File: config.mk
export PLATFORM = ihp-sg13g2
export DESIGN_NAME = cpu_cycle_ctrl_flat
export DESIGN_NICKNAME = d
export VERILOG_FILES = /design/src/rtl/cpu_cycle_ctrl_if.sv /design/src/rtl/cpu_cycle_ctrl.sv /design/src/flat_wrapper.sv
export SDC_FILE = /design/constraint.sdc
export NUM_CORES = 1
export LEC_CHECK = 0
export BUFFER_PORTS_ARGS = -buffer_cell sg13g2_buf_2
export CAP_MARGIN = 15
export CORE_MARGIN = 20
export CORE_UTILIZATION = 34
export CTS_CLUSTER_SIZE = 5
export DETAILED_ROUTE_END_ITERATION = 10
export GPL_ROUTABILITY_DRIVEN = 0
export PLACE_DENSITY_LB_ADDON = 0.05
export SLEW_MARGIN = 0
export SYNTH_ARGS = -nofsm -noshare
export SYNTH_HDL_FRONTEND = slang
export SYNTH_SLANG_ARGS = --single-unit
File: constraint.sdc
create_clock -name clk -period 1.76 [get_ports clk]
set_clock_uncertainty 0.15 [all_clocks]
set_input_delay 0.176 -clock clk [delete_from_list [all_inputs] [get_ports clk]]
set_output_delay 0.176 -clock clk [all_outputs]
set_load 0.02 [all_outputs]
File: src/rtl/cpu_cycle_ctrl_if.sv
// Handshake/bus bundle between the instruction sequencer and the datapath/memory side.
// The master modport is the sequencer; the slave modport is the datapath it controls.
interface cpu_cycle_ctrl_if;
    logic        run;
    logic        exec_ok;
    logic        is_branch;
    logic        is_link;
    logic        is_mem;
    logic        is_load;
    logic        no_wb;
    logic        wr_pc;
    logic [31:0] br_target;
    logic [31:0] wb_data;
    logic        mem_ack;

    logic [31:0] pc;
    logic        ifetch_en;
    logic        rf_read_en;
    logic        alu_en;
    logic        mem_req;
    logic        rf_write_en;
    logic        link_we;
    logic [2:0]  state;
    logic [15:0] instr_count;
    logic        err;

    modport master (
        input  run, exec_ok, is_branch, is_link, is_mem, is_load, no_wb, wr_pc,
        input  br_target, wb_data, mem_ack,
        output pc, ifetch_en, rf_read_en, alu_en, mem_req, rf_write_en, link_we,
        output state, instr_count, err
    );

    modport slave (
        output run, exec_ok, is_branch, is_link, is_mem, is_load, no_wb, wr_pc,
        output br_target, wb_data, mem_ack,
        input  pc, ifetch_en, rf_read_en, alu_en, mem_req, rf_write_en, link_we,
        input  state, instr_count, err
    );
endinterface

File: src/rtl/cpu_cycle_ctrl.sv
// Multi-cycle instruction sequencer: walks FETCH/READ/EXEC/MEM/WB, owns the PC,
// counts retired instructions and latches a sticky error on memory timeout.
module cpu_cycle_ctrl #(
    parameter logic [31:0] RESET_PC    = 32'h0000_0000,
    parameter int unsigned MEM_TIMEOUT = 16
) (
    input logic              clk,
    input logic              nreset,
    cpu_cycle_ctrl_if.master bus
);

    localparam int unsigned     CntW    = $clog2(MEM_TIMEOUT + 1);
    localparam logic [CntW-1:0] CntLast = CntW'(MEM_TIMEOUT - 1);

    typedef enum logic [2:0] {
        StIdle  = 3'd0,
        StFetch = 3'd1,
        StRead  = 3'd2,
        StExec  = 3'd3,
        StMem   = 3'd4,
        StWb    = 3'd5
    } state_e;

    state_e          state_q, state_d;
    logic [31:0]     pc_q, pc_d;
    logic [15:0]     cnt_q, cnt_d;
    logic            err_q, err_d;
    logic [CntW-1:0] wait_q, wait_d;

    logic            retire;
    logic [31:0]     pc_inc;
    state_e          next_st;

    assign pc_inc  = pc_q + 32'd4;
    assign next_st = bus.run ? StFetch : StIdle;

    always_comb begin
        state_d = state_q;
        pc_d    = pc_q;
        cnt_d   = cnt_q;
        err_d   = err_q;
        wait_d  = wait_q;
        retire  = 1'b0;

        case (state_q)
            StIdle: begin
                if (bus.run && !err_q) begin
                    state_d = StFetch;
                end
            end
            StFetch: begin
                state_d = StRead;
            end
            StRead: begin
                if (bus.exec_ok) begin
                    state_d = StExec;
                end else begin
                    // Condition failed: skip without retiring.
                    pc_d    = pc_inc;
                    state_d = next_st;
                end
            end
            StExec: begin
                if (bus.is_branch) begin
                    pc_d    = bus.br_target;
                    retire  = 1'b1;
                    state_d = next_st;
                end else if (bus.is_mem) begin
                    wait_d  = '0;
                    state_d = StMem;
                end else begin
                    state_d = StWb;
                end
            end
            StMem: begin
                // An ack on the last allowed cycle still completes the access.
                if (bus.mem_ack) begin
                    if (bus.is_load) begin
                        state_d = StWb;
                    end else begin
                        pc_d    = pc_inc;
                        retire  = 1'b1;
                        state_d = next_st;
                    end
                end else if (wait_q == CntLast) begin
                    err_d   = 1'b1;
                    state_d = StIdle;
                end else begin
                    wait_d = wait_q + CntW'(1);
                end
            end
            StWb: begin
                if (!bus.no_wb && bus.wr_pc) begin
                    pc_d = bus.wb_data;
                end else begin
                    pc_d = pc_inc;
                end
                retire  = 1'b1;
                state_d = next_st;
            end
            default: begin
                state_d = StIdle;
            end
        endcase

        if (retire) begin
            cnt_d = cnt_q + 16'd1;
        end
    end

    always_ff @(posedge clk or negedge nreset) begin
        if (!nreset) begin
            state_q <= StIdle;
            pc_q    <= RESET_PC;
            cnt_q   <= 16'd0;
            err_q   <= 1'b0;
            wait_q  <= '0;
        end else begin
            state_q <= state_d;
            pc_q    <= pc_d;
            cnt_q   <= cnt_d;
            err_q   <= err_d;
            wait_q  <= wait_d;
        end
    end

    assign bus.pc          = pc_q;
    assign bus.state       = state_q;
    assign bus.instr_count = cnt_q;
    assign bus.err         = err_q;

    assign bus.ifetch_en   = (state_q == StFetch);
    assign bus.rf_read_en  = (state_q == StRead);
    assign bus.alu_en      = (state_q == StExec);
    assign bus.mem_req     = (state_q == StMem);
    assign bus.link_we     = (state_q == StExec) && bus.is_branch && bus.is_link;
    assign bus.rf_write_en = (state_q == StWb) && !bus.no_wb && !bus.wr_pc;

    a_enables_onehot: assert property (@(posedge clk) disable iff (!nreset)
        $onehot0({bus.ifetch_en, bus.rf_read_en, bus.alu_en, bus.mem_req, bus.rf_write_en}));

    a_err_idle: assert property (@(posedge clk) disable iff (!nreset)
        err_q |-> (state_q == StIdle));

endmodule

File: src/flat_wrapper.sv
// flat-port wrapper written by rule: the top's interface ports become plain ports
module cpu_cycle_ctrl_flat 
#(
    parameter logic [31:0] RESET_PC    = 32'h0000_0000,
    parameter int unsigned MEM_TIMEOUT = 16
)
  (clk, nreset, bus_run, bus_exec_ok, bus_is_branch, bus_is_link, bus_is_mem, bus_is_load, bus_no_wb, bus_wr_pc, bus_br_target, bus_wb_data, bus_mem_ack, bus_pc, bus_ifetch_en, bus_rf_read_en, bus_alu_en, bus_mem_req, bus_rf_write_en, bus_link_we, bus_state, bus_instr_count, bus_err);
  cpu_cycle_ctrl_if bus_i ();
  input logic clk;
  input logic nreset;
  input wire logic [$bits(bus_i.run)-1:0] bus_run;
  input wire logic [$bits(bus_i.exec_ok)-1:0] bus_exec_ok;
  input wire logic [$bits(bus_i.is_branch)-1:0] bus_is_branch;
  input wire logic [$bits(bus_i.is_link)-1:0] bus_is_link;
  input wire logic [$bits(bus_i.is_mem)-1:0] bus_is_mem;
  input wire logic [$bits(bus_i.is_load)-1:0] bus_is_load;
  input wire logic [$bits(bus_i.no_wb)-1:0] bus_no_wb;
  input wire logic [$bits(bus_i.wr_pc)-1:0] bus_wr_pc;
  input wire logic [$bits(bus_i.br_target)-1:0] bus_br_target;
  input wire logic [$bits(bus_i.wb_data)-1:0] bus_wb_data;
  input wire logic [$bits(bus_i.mem_ack)-1:0] bus_mem_ack;
  output wire logic [$bits(bus_i.pc)-1:0] bus_pc;
  output wire logic [$bits(bus_i.ifetch_en)-1:0] bus_ifetch_en;
  output wire logic [$bits(bus_i.rf_read_en)-1:0] bus_rf_read_en;
  output wire logic [$bits(bus_i.alu_en)-1:0] bus_alu_en;
  output wire logic [$bits(bus_i.mem_req)-1:0] bus_mem_req;
  output wire logic [$bits(bus_i.rf_write_en)-1:0] bus_rf_write_en;
  output wire logic [$bits(bus_i.link_we)-1:0] bus_link_we;
  output wire logic [$bits(bus_i.state)-1:0] bus_state;
  output wire logic [$bits(bus_i.instr_count)-1:0] bus_instr_count;
  output wire logic [$bits(bus_i.err)-1:0] bus_err;
  assign bus_i.run = bus_run;
  assign bus_i.exec_ok = bus_exec_ok;
  assign bus_i.is_branch = bus_is_branch;
  assign bus_i.is_link = bus_is_link;
  assign bus_i.is_mem = bus_is_mem;
  assign bus_i.is_load = bus_is_load;
  assign bus_i.no_wb = bus_no_wb;
  assign bus_i.wr_pc = bus_wr_pc;
  assign bus_i.br_target = bus_br_target;
  assign bus_i.wb_data = bus_wb_data;
  assign bus_i.mem_ack = bus_mem_ack;
  assign bus_pc = bus_i.pc;
  assign bus_ifetch_en = bus_i.ifetch_en;
  assign bus_rf_read_en = bus_i.rf_read_en;
  assign bus_alu_en = bus_i.alu_en;
  assign bus_mem_req = bus_i.mem_req;
  assign bus_rf_write_en = bus_i.rf_write_en;
  assign bus_link_we = bus_i.link_we;
  assign bus_state = bus_i.state;
  assign bus_instr_count = bus_i.instr_count;
  assign bus_err = bus_i.err;
  cpu_cycle_ctrl #(.RESET_PC(RESET_PC), .MEM_TIMEOUT(MEM_TIMEOUT)) u_core (.clk(clk), .nreset(nreset), .bus(bus_i));
endmodule
==> results of run 1 <==
==> cell usage after synthesis (5+ instances only) <==
cell / n / share of area, %
buf_1: 11 / 1.2
o21ai_1: 54 / 7.4
a22oi_1: 12 / 2.0
nor2b_1: 5 / 0.69
inv_1: 18 / 1.5
a21oi_1: 27 / 3.7
nand2_1: 31 / 3.4
nor3_1: 21 / 2.9
and2_1: 6 / 0.83
a21o_1: 8 / 1.5
buf_8: 12 / 4.3
dfrbpq_1: 57 / 42
nor4_1: 10 / 1.7
buf_4: 5 / 1.1
a221oi_1: 22 / 4.9
nor4_2: 5 / 1.7
buf_2: 6 / 0.83
xor2_1: 7 / 1.5
nor2_1: 23 / 2.5
nand2b_1: 17 / 2.3
nand3_1: 20 / 2.8
nand4_1: 11 / 1.8
xnor2_1: 10 / 2.2
==> worst reg2reg max path: stages, from the launching register on <==
cell	delay (ns)
dfrbpq_1	0.22
nand4_1	0.27
or4_1	0.31
buf_1	0.12
nor3_1	0.16
nand3b_1	0.12
and2_1	0.09
o21ai_1	0.09
==> area by class of cell <==
class                           instances  area [um^2]
Timing Repair Buffer                  238         2477
Fill cell                            1129         9497
Clock inverter                          7        38.10
Multi-Input combinational cell        311         3215
Inverter                               19        108.9
Clock buffer                           17        749.3
Sequential cell                        57         2792
==> worst max path at each step <==
stage                                  start                       endpoint  depth (start not counted)
6_report       u_core.bus.pc[10]$_DFFE_PN0P_  u_core.bus.pc[23]$_DFFE_PN0P_                          7
5_1_grt        u_core.bus.pc[10]$_DFFE_PN0P_  u_core.bus.pc[18]$_DFFE_PN0P_                          6
4_1_cts        u_core.bus.pc[12]$_DFFE_PN0P_  u_core.bus.pc[30]$_DFFE_PN0P_                          6
3_5_place_dp   u_core.bus.pc[12]$_DFFE_PN0P_  u_core.bus.pc[29]$_DFFE_PN0P_                          6
3_3_place_gp   u_core.bus.pc[10]$_DFFE_PN0P_  u_core.bus.pc[30]$_DFFE_PN0P_                          6
2_1_floorplan   u_core.bus.pc[3]$_DFFE_PN0P_  u_core.bus.pc[27]$_DFFE_PN0P_                          8
==> sequential cells by signal, summed over array words and instances (netlist names) <==
| signal | flops |
|---|---|
| u_core.bus.pc | 32 |
| u_core.bus.err | 1 |
| u_core.bus.instr_count | 16 |
| u_core.wait_q | 5 |
| u_core.bus.state | 3 |
==> layer usage <==
metal   part of all wire (%)  GRT usage, %  up-vias
Metal4                  0.97             0        0
Metal2                    53         18.26     1751
Metal1                     -             -     2028
Metal3                    46         12.55       38
Metal5                     0             0        -
==> repair_timing <==
| item | 4_1_cts | 5_1_grt |
|---|---|---|
| setup buffers | 0 | 3 |
| endpoints found under the setup margin | 0 | 3 |
| gates resized for setup | 0 | 2 |
| hold buffers | 53 | 0 |
| endpoints found under the hold margin | 31 | 0 |
==> logic make-up (layout without fill, tap and decap cells) <==
family	count (synthesis)	count (layout)	share of synthesized area, %
AOI/OAI and AO/OA	124	124	19.75
xor gates and xnor gates	17	17	3.748
buffers and inverters	53	281	9.094
DFF	57	57	42.41
muxes	2	2	0.5787
and+or+nand+nor	168	168	24.42
==> per-stage QoR <==
stage | setup WS, ns | power, uW | cells
2_1_floorplan | 0.2148 | 3763 | 421
3_3_place_gp | 0.1804 | 4311 | 569
3_5_place_dp | 0.1237 | 4314 | 569
4_1_cts | 0.09953 | 6335 | 646
5_1_grt | 0.02274 | 6595 | 649
6_report | 0.1004 | 6296 | 649
==> power groups by stage <==
stage / logic, uW / clock network (uW) / registers, uW
after floorplan: 1020 / 0 / 2750
after global placement: 1670 / 0 / 2650
after detailed placement: 1670 / 0 / 2650
after CTS: 1760 / 1940 / 2640
after global routing: 1920 / 1990 / 2690
final: 1750 / 1910 / 2640
==> flow_summary.toml, run 1 <==
[synthesis]
synthCells = 421
syn_area_per_cell_um2 = 15.64
synth_ff_type = "dfrbpq_1"
synth_seq_cells = 57
seq_area_frac_synth_pct = 42.41
syn-num-nets = 496
yosysUniqueCellTypes = 38
syn-cell-area_um2 = 6584
yosysWarnings = 1

[clocking]
h-tree-depth = 4
cts_sinks = 57
clock_latency_ns = 0.29
clockBufferDepth = 2
numCtsBuffers = 17
cts_root_buffer = "buf_8"
cts.clk_slew.worst_paths_ns = 0.03
tritoncts = "built"

[finish]
final_common_cell = "buf_2"
drive_gt1_share_pct = 27.43
nets = 719
num_antenna_cells = 0
final_cell_mix = "buf_2, dfrbpq_1, o21ai_1"
fin_area_um2 = 9380
area_delta_synth_final_pct = 42.46
final_util_pct = 49.69

[outcome]
outcome = "complete, but fails checks"
violations = "max-fanout violations"

[global_route]
antenna_found_initial = 0
globalRouteTotalUtil_pct = 7.551
grt_pass1_wl_um = 27390
grt_max_degree = 17
grt-ovfl-total = 0
grt_pass1_vias = 4137

[power_and_ir_drop]
p_leak_uw = 0.6609
power.share.switching_pct = 29.69
p_per_area_nw_per_um2 = 671.2
ir_drop_v = 0.007100
p_comb_share_pct = 27.8
internal-power_uw = 4426
pwr-share-clk_pct = 30.3
p_switching_uw = 1869
pwr-share-seq_pct = 41.9

[setup_path]
r2r_slack_ns = 0.10
critical_path.cell_chain = "nand4_1 > or4_1 > buf_1 > nor3_1 > nand3b_1 > and2_1 > o21ai_1"
crit_required_ns = 1.76
cp.arrival_ns = 1.66
reg2reg_depth = 7
cp.buffers_inverters = 1
r2r-start = "u_core.bus.pc[10]$_DFFE_PN0P_"
worstSetupEndpointType = "flop"
slowest_delay_ns = 0.31
r2r-end = "u_core.bus.pc[23]$_DFFE_PN0P_"
cp_max_fo = 5
start_kind = "flop"
crit_type = "flop to flop"
cp_top_family = "simple AND/OR/NAND/NOR gates"
slowest_stage = "or4_1"

[timing]
worst_hold_slack_ns = 0.03428
period_share_pct = 94.29
fmax_mhz = 602.6
fin_tns_setup_ns = 0
fanout_violations = 1
relSlewSlack_pct = 86.32
tightest_slew_ns = 0.3429
setup_violations = 0
finalCriticalPeriod_ns = 1.660
finalHoldViolCount = 0
final_max_slew_viol_count = 0
rsz0062_at_grt = "no"

[floorplanning]
nWellTaps = 0
initial_utilization_pct = 34.88
ioPinCount = 133
chipHeight_um = 179.2
core_um2 = 18880
die_w_um = 179.2
die_area_um2 = 32100
rows = 36

[place]
portBuffers = 132
post-dp-hpwl_um = 13980
placed_area_um2 = 7684

[drt]
wl_per_cell_um = 27.76
first_iter_violations = 139
vias_per_cell = 5.881
dr.pass1.iters = 5
wl_metal2_um = 9584
wl_metal3_um = 8255
routed_wirelength_um = 18020
post-route-drc-count = 0
ant_nets = 0
vias = 3817
routed-wl-metal4_um = 175

[worst_hold_path]
min_to = "u_core.bus.pc[11]$_DFFE_PN0P_"
min_from = "bus_wb_data[11]"
min_path_cells = 4
holdCritPathClass = "input port to flop"

[flow_run]
maxCapViolCount = 0
Power figures use the tool's default switching activity.
==> run 2: changes to the inputs <==
clock period = 2 ns   (was 1.76 ns; I/O delays follow)
==> flow_summary.toml, run 2 (synthesis gave the netlist of run 1 again) <==
[global_route]
grt_pass1_wl_um = 26060
grt-ovfl-total = 0
globalRouteTotalUtil_pct = 7.339
grt_max_degree = 17
antenna_found_initial = 0
grt_pass1_vias = 3856

[setup_path]
critPathLaunch = "u_core.bus.pc[2]$_DFFE_PN0P_"
cp.buffers_inverters = 1
crit_cells = 7
r2r_slack_ns = 0.13
r2r-start = "u_core.bus.pc[2]$_DFFE_PN0P_"
start_kind = "flop"
worstSetupEndpointType = "flop"
cp_max_fo = 8
slowest_stage = "dlygate4sd3_1"
crit_type = "flop to flop"
cp.arrival_ns = 1.89
slowest_delay_ns = 0.40
critical_path.cell_chain = "and4_2 > nand4_1 > or4_1 > nor4_2 > a221oi_1 > dlygate4sd3_1 > o21ai_1"
crit_end = "u_core.bus.pc[25]$_DFFE_PN0P_"
r2r-end = "u_core.bus.pc[25]$_DFFE_PN0P_"
crit_required_ns = 2.01
reg2reg_depth = 7
cp_top_family = "simple AND/OR/NAND/NOR gates"

[timing]
setup_slack_ns = 0.1262
rsz0062_at_grt = "no"
fin_tns_setup_ns = 0
finalCriticalPeriod_ns = 1.874
setup_violations = 0
fmax_mhz = 533.7
finalHoldViolCount = 0
period_share_pct = 93.69
fanout_violations = 1
tightest_slew_ns = 0.4250
relSlewSlack_pct = 83.05
final_max_slew_viol_count = 0

[drt]
vias = 3728
vias_per_cell = 5.955
first_iter_violations = 159
ant_nets = 0
wl_per_cell_um = 28.14
post-route-drc-count = 0
dr.pass1.iters = 4
routed_wirelength_um = 17620

[floorplanning]
nWellTaps = 0
rows = 36
initial_utilization_pct = 34.88
die_w_um = 179.2
chipHeight_um = 179.2
core_um2 = 18880
ioPinCount = 133
die_area_um2 = 32100

[worst_hold_path]
holdCritPathClass = "input port to flop"
min_path_cells = 3

[finish]
largest_reg_flops = 32
final_common_cell = "buf_2"
fillers = 1175
num_antenna_cells = 0
nets = 696
final_cell_mix = "buf_2, o21ai_1, dfrbpq_1"
final_util_pct = 47.44
drive_gt1_share_pct = 27.96
area_delta_synth_final_pct = 36.02

[place]
post-dp-hpwl_um = 13940
portBuffers = 132
pre_cts_ws_ns = 0.3068

[power_and_ir_drop]
p_per_area_nw_per_um2 = 616.4
p_leak_uw = 0.6712
ir_drop_v = 0.005243
total_power_uw = 5521
p_switching_uw = 1627
pwr-share-clk_pct = 30.2
pwr-share-seq_pct = 42.3
internal-power_uw = 3893
p_comb_share_pct = 27.5
power.share.switching_pct = 29.48

[clocking]
numCtsBuffers = 17
h-tree-depth = 4
cts_root_buffer = "buf_8"
cts_sinks = 57
tritoncts = "built"
clockBufferDepth = 2
clock_latency_ns = 0.29
cts.clk_slew.worst_paths_ns = 0.03

[outcome]
outcome = "complete, but fails checks"
violations = "max-fanout violations"

[flow_run]
maxCapViolCount = 0
[run 2: changes by cell type in the layout (fill, tap and decap cells not counted), sizes merged]
cell,before,now
dlygate4sd3,53,27
buf,202,205
[run 2: worst min path at each step]
| stage | startpoint | endpoint | slack [ns] |
|---|---|---|---|
| floorplan | u_core.wait_q[4]$_DFFE_PN0P_ | u_core.wait_q[4]$_DFFE_PN0P_ | 0.11 |
| global placement | u_core.bus.instr_count[15]$_DFFE_PN0P_ | u_core.bus.instr_count[15]$_DFFE_PN0P_ | 0.12 |
| detailed placement | u_core.bus.instr_count[15]$_DFFE_PN0P_ | u_core.bus.instr_count[15]$_DFFE_PN0P_ | 0.13 |
| CTS | bus_wb_data[6] | u_core.bus.pc[6]$_DFFE_PN0P_ | 0.0009 |
| global route | bus_br_target[26] | u_core.bus.pc[26]$_DFFE_PN0P_ | 0.005 |
| finish | bus_br_target[6] | u_core.bus.pc[6]$_DFFE_PN0P_ | 0.01 |
[run 2: what timing repair did]
action / 4_1_cts / 5_1_grt
hold buffers: 27 / 0
resized for setup: 0 / 6
setup buffers: 0 / 13
hold endpoints to repair: 17 / 0
endpoints found under the setup margin: 0 / 4
[run 2: cell type report]
cell class              count  area [um^2]  area share, %
multi-input cells         311         3197          35.70
flip-flops and latches     57         2800          31.26
repair buffers            215         2063          23.03
clock buffers              17        749.3          8.367
inverters                  19        108.9          1.216
clock inverters             7        38.10         0.4254
[run 2: power groups by stage]
stage	clock, uW	combinational [uW]	sequential (uW)
2_1_floorplan	0	894	2420
3_3_place_gp	0	1430	2330
3_5_place_dp	0	1430	2340
4_1_cts	1710	1520	2330
5_1_grt	1750	1670	2380
6_report	1670	1520	2330
[run 2: worst register-to-register path: stages, from the launching register on]
cell and delay (ns):
dfrbpq_2 0.23, and4_2 0.20, nand4_1 0.19, or4_1 0.33
nor4_2 0.12, a221oi_1 0.06, dlygate4sd3_1 0.40, o21ai_1 0.08
[run 2: through the flow]
step | std cells | cell area, um^2 | hold WS, ns
detailed placement | 562 | 7613 | 0.1259
global placement | 562 | 7613 | 0.1225
global route | 626 | 8956 | 0.004983
floorplan | 421 | 6584 | 0.1115
CTS | 613 | 8842 | 0.0009100
finish | 626 | 8956 | 0.01114
[run 2: metal layers]
layer / routed length, um / track usage (%) / vias to the layer above
Metal1: - / - / 1982
Metal2: 9203 / 17.81 / 1682
Metal3: 8178 / 12.16 / 64
Metal4: 236 / 0 / 0
Metal5: 0 / 0 / -
==> run 3: changes to the inputs <==
CORE_ASPECT_RATIO = 1.5   (was not set)
CTS_CLUSTER_DIAMETER = 50   (was not set)
==> flow_summary.toml, run 3 (synthesis gave the netlist of run 1 again) <==
[floorplanning]
die_area_um2 = 32330
nWellTaps = 0
core_um2 = 18840
ioPinCount = 133
initial_utilization_pct = 34.95
chipHeight_um = 210.4
rows = 44
die_w_um = 153.6

[timing]
tightest_slew_ns = 0.3062
final_max_slew_viol_count = 0
rsz0062_at_grt = "no"
relSlewSlack_pct = 87.79
setup_slack_ns = 0.08812
fanout_violations = 1
worst_hold_slack_ns = 0.003651
finalHoldViolCount = 0
fmax_mhz = 523.0
period_share_pct = 95.59
finalCriticalPeriod_ns = 1.912
setup_violations = 0
fin_tns_setup_ns = 0

[setup_path]
crit_required_ns = 2.01
r2r-start = "u_core.bus.state[2]$_DFFE_PN0P_"
critPathLaunch = "u_core.bus.state[2]$_DFFE_PN0P_"
cp.arrival_ns = 1.92
crit_type = "flop to flop"
worstSetupEndpointType = "flop"
r2r_slack_ns = 0.09
reg2reg_depth = 7
start_kind = "flop"
r2r-end = "u_core.bus.pc[9]$_DFFE_PN0P_"
cp_max_fo = 8

[drt]
vias = 3788
dr.pass1.iters = 4
first_iter_violations = 227
wl_per_cell_um = 30.02
vias_per_cell = 6.200
routed_wirelength_um = 18340
post-route-drc-count = 0
ant_nets = 0

[power_and_ir_drop]
p_leak_uw = 0.6793
ir_drop_v = 0.01796
p_per_area_nw_per_um2 = 625.4

[global_route]
grt_pass1_vias = 3830
grt_max_degree = 17
grt-ovfl-total = 0
grt_pass1_wl_um = 27850
globalRouteTotalUtil_pct = 7.770
antenna_found_initial = 0

[finish]
final_cell_mix = "buf_2, dfrbpq_1, o21ai_1"
nets = 681
final_common_cell = "buf_2"
multi_input_comb_area_um2 = 3213
seqCellArea_um2 = 2792
fillers = 1178
num_antenna_cells = 0
area_delta_synth_final_pct = 33.48
largest_reg_flops = 32
drive_gt1_share_pct = 28.48

[clocking]
cts.clk_slew.worst_paths_ns = 0.03
numCtsBuffers = 17
clockBufferDepth = 2
h-tree-depth = 4
cts_root_buffer = "buf_8"
tritoncts = "built"
clock_latency_ns = 0.29
cts_sinks = 57

[outcome]
violations = "max-fanout violations"
outcome = "complete, but fails checks"

[place]
portBuffers = 132
pre_cts_ws_ns = 0.2454
post-dp-hpwl_um = 14750

[flow_run]
maxCapViolCount = 0

[worst_hold_path]
min_from = "bus_br_target[0]"
min_to = "u_core.bus.pc[0]$_DFFE_PN0P_"
holdCritPathClass = "input port to flop"
min_path_cells = 3
[run 3: report_power, final]
group / internal, uW / switching (uW)
combinational: 614 / 879
clock: 1200 / 468
sequential: 2040 / 291
total: 3860 / 1640
[run 3: critical path, cell delays in order, from the launching register on]
cell and delay, ns:
dfrbpq_1 0.21, nor2b_1 0.14, and4_2 0.29, buf_1 0.20, buf_2 0.18, a221oi_1 0.10
dlygate4sd3_1 0.43, o21ai_1 0.08
[run 3: stage by stage]
step	util [%]	cells	power, uW	instance area [um^2]
final	46.65	611	5496	8789
after global routing	46.65	611	5776	8789
after CTS	46.38	608	5542	8738
after detailed placement	40.55	565	3791	7640
after global placement	40.55	565	3781	7640
after floorplan	-	421	3312	6584
[run 3: layer usage]
layer / vias to the layer above / wire, um / share of wire [%] / track usage (%)
Metal4: 2 / 441 / 2.4 / 0
Metal5: - / 12 / 0.065 / 0
Metal3: 89 / 7612 / 41 / 11.20
Metal1: 1950 / - / - / -
Metal2: 1747 / 10280 / 56 / 21.03
[run 3: area by class of cell]
class / count / area share (%)
multi-input cells: 311 / 36.56
flip-flops and latches: 57 / 31.77
repair buffers: 200 / 21.47
clock buffers: 17 / 8.526
inverters: 19 / 1.239
clock inverters: 7 / 0.4335
[run 3: worst max path at each step]
stage	slack, ns	depth (start not counted)	to
after floorplan	0.45	8	u_core.bus.pc[27]$_DFFE_PN0P_
after global placement	0.29	6	u_core.bus.pc[29]$_DFFE_PN0P_
after detailed placement	0.25	6	u_core.bus.pc[22]$_DFFE_PN0P_
after CTS	0.007	7	u_core.bus.pc[24]$_DFFE_PN0P_
after global routing	0.01	7	u_core.bus.pc[9]$_DFFE_PN0P_
final	0.09	7	u_core.bus.pc[9]$_DFFE_PN0P_
[run 3: what timing repair did]
action | CTS | global route
setup endpoints to repair | 0 | 4
endpoints found under the hold margin | 15 | 0
setup buffers | 0 | 3
gates resized for setup | 0 | 5
hold buffers | 19 | 0
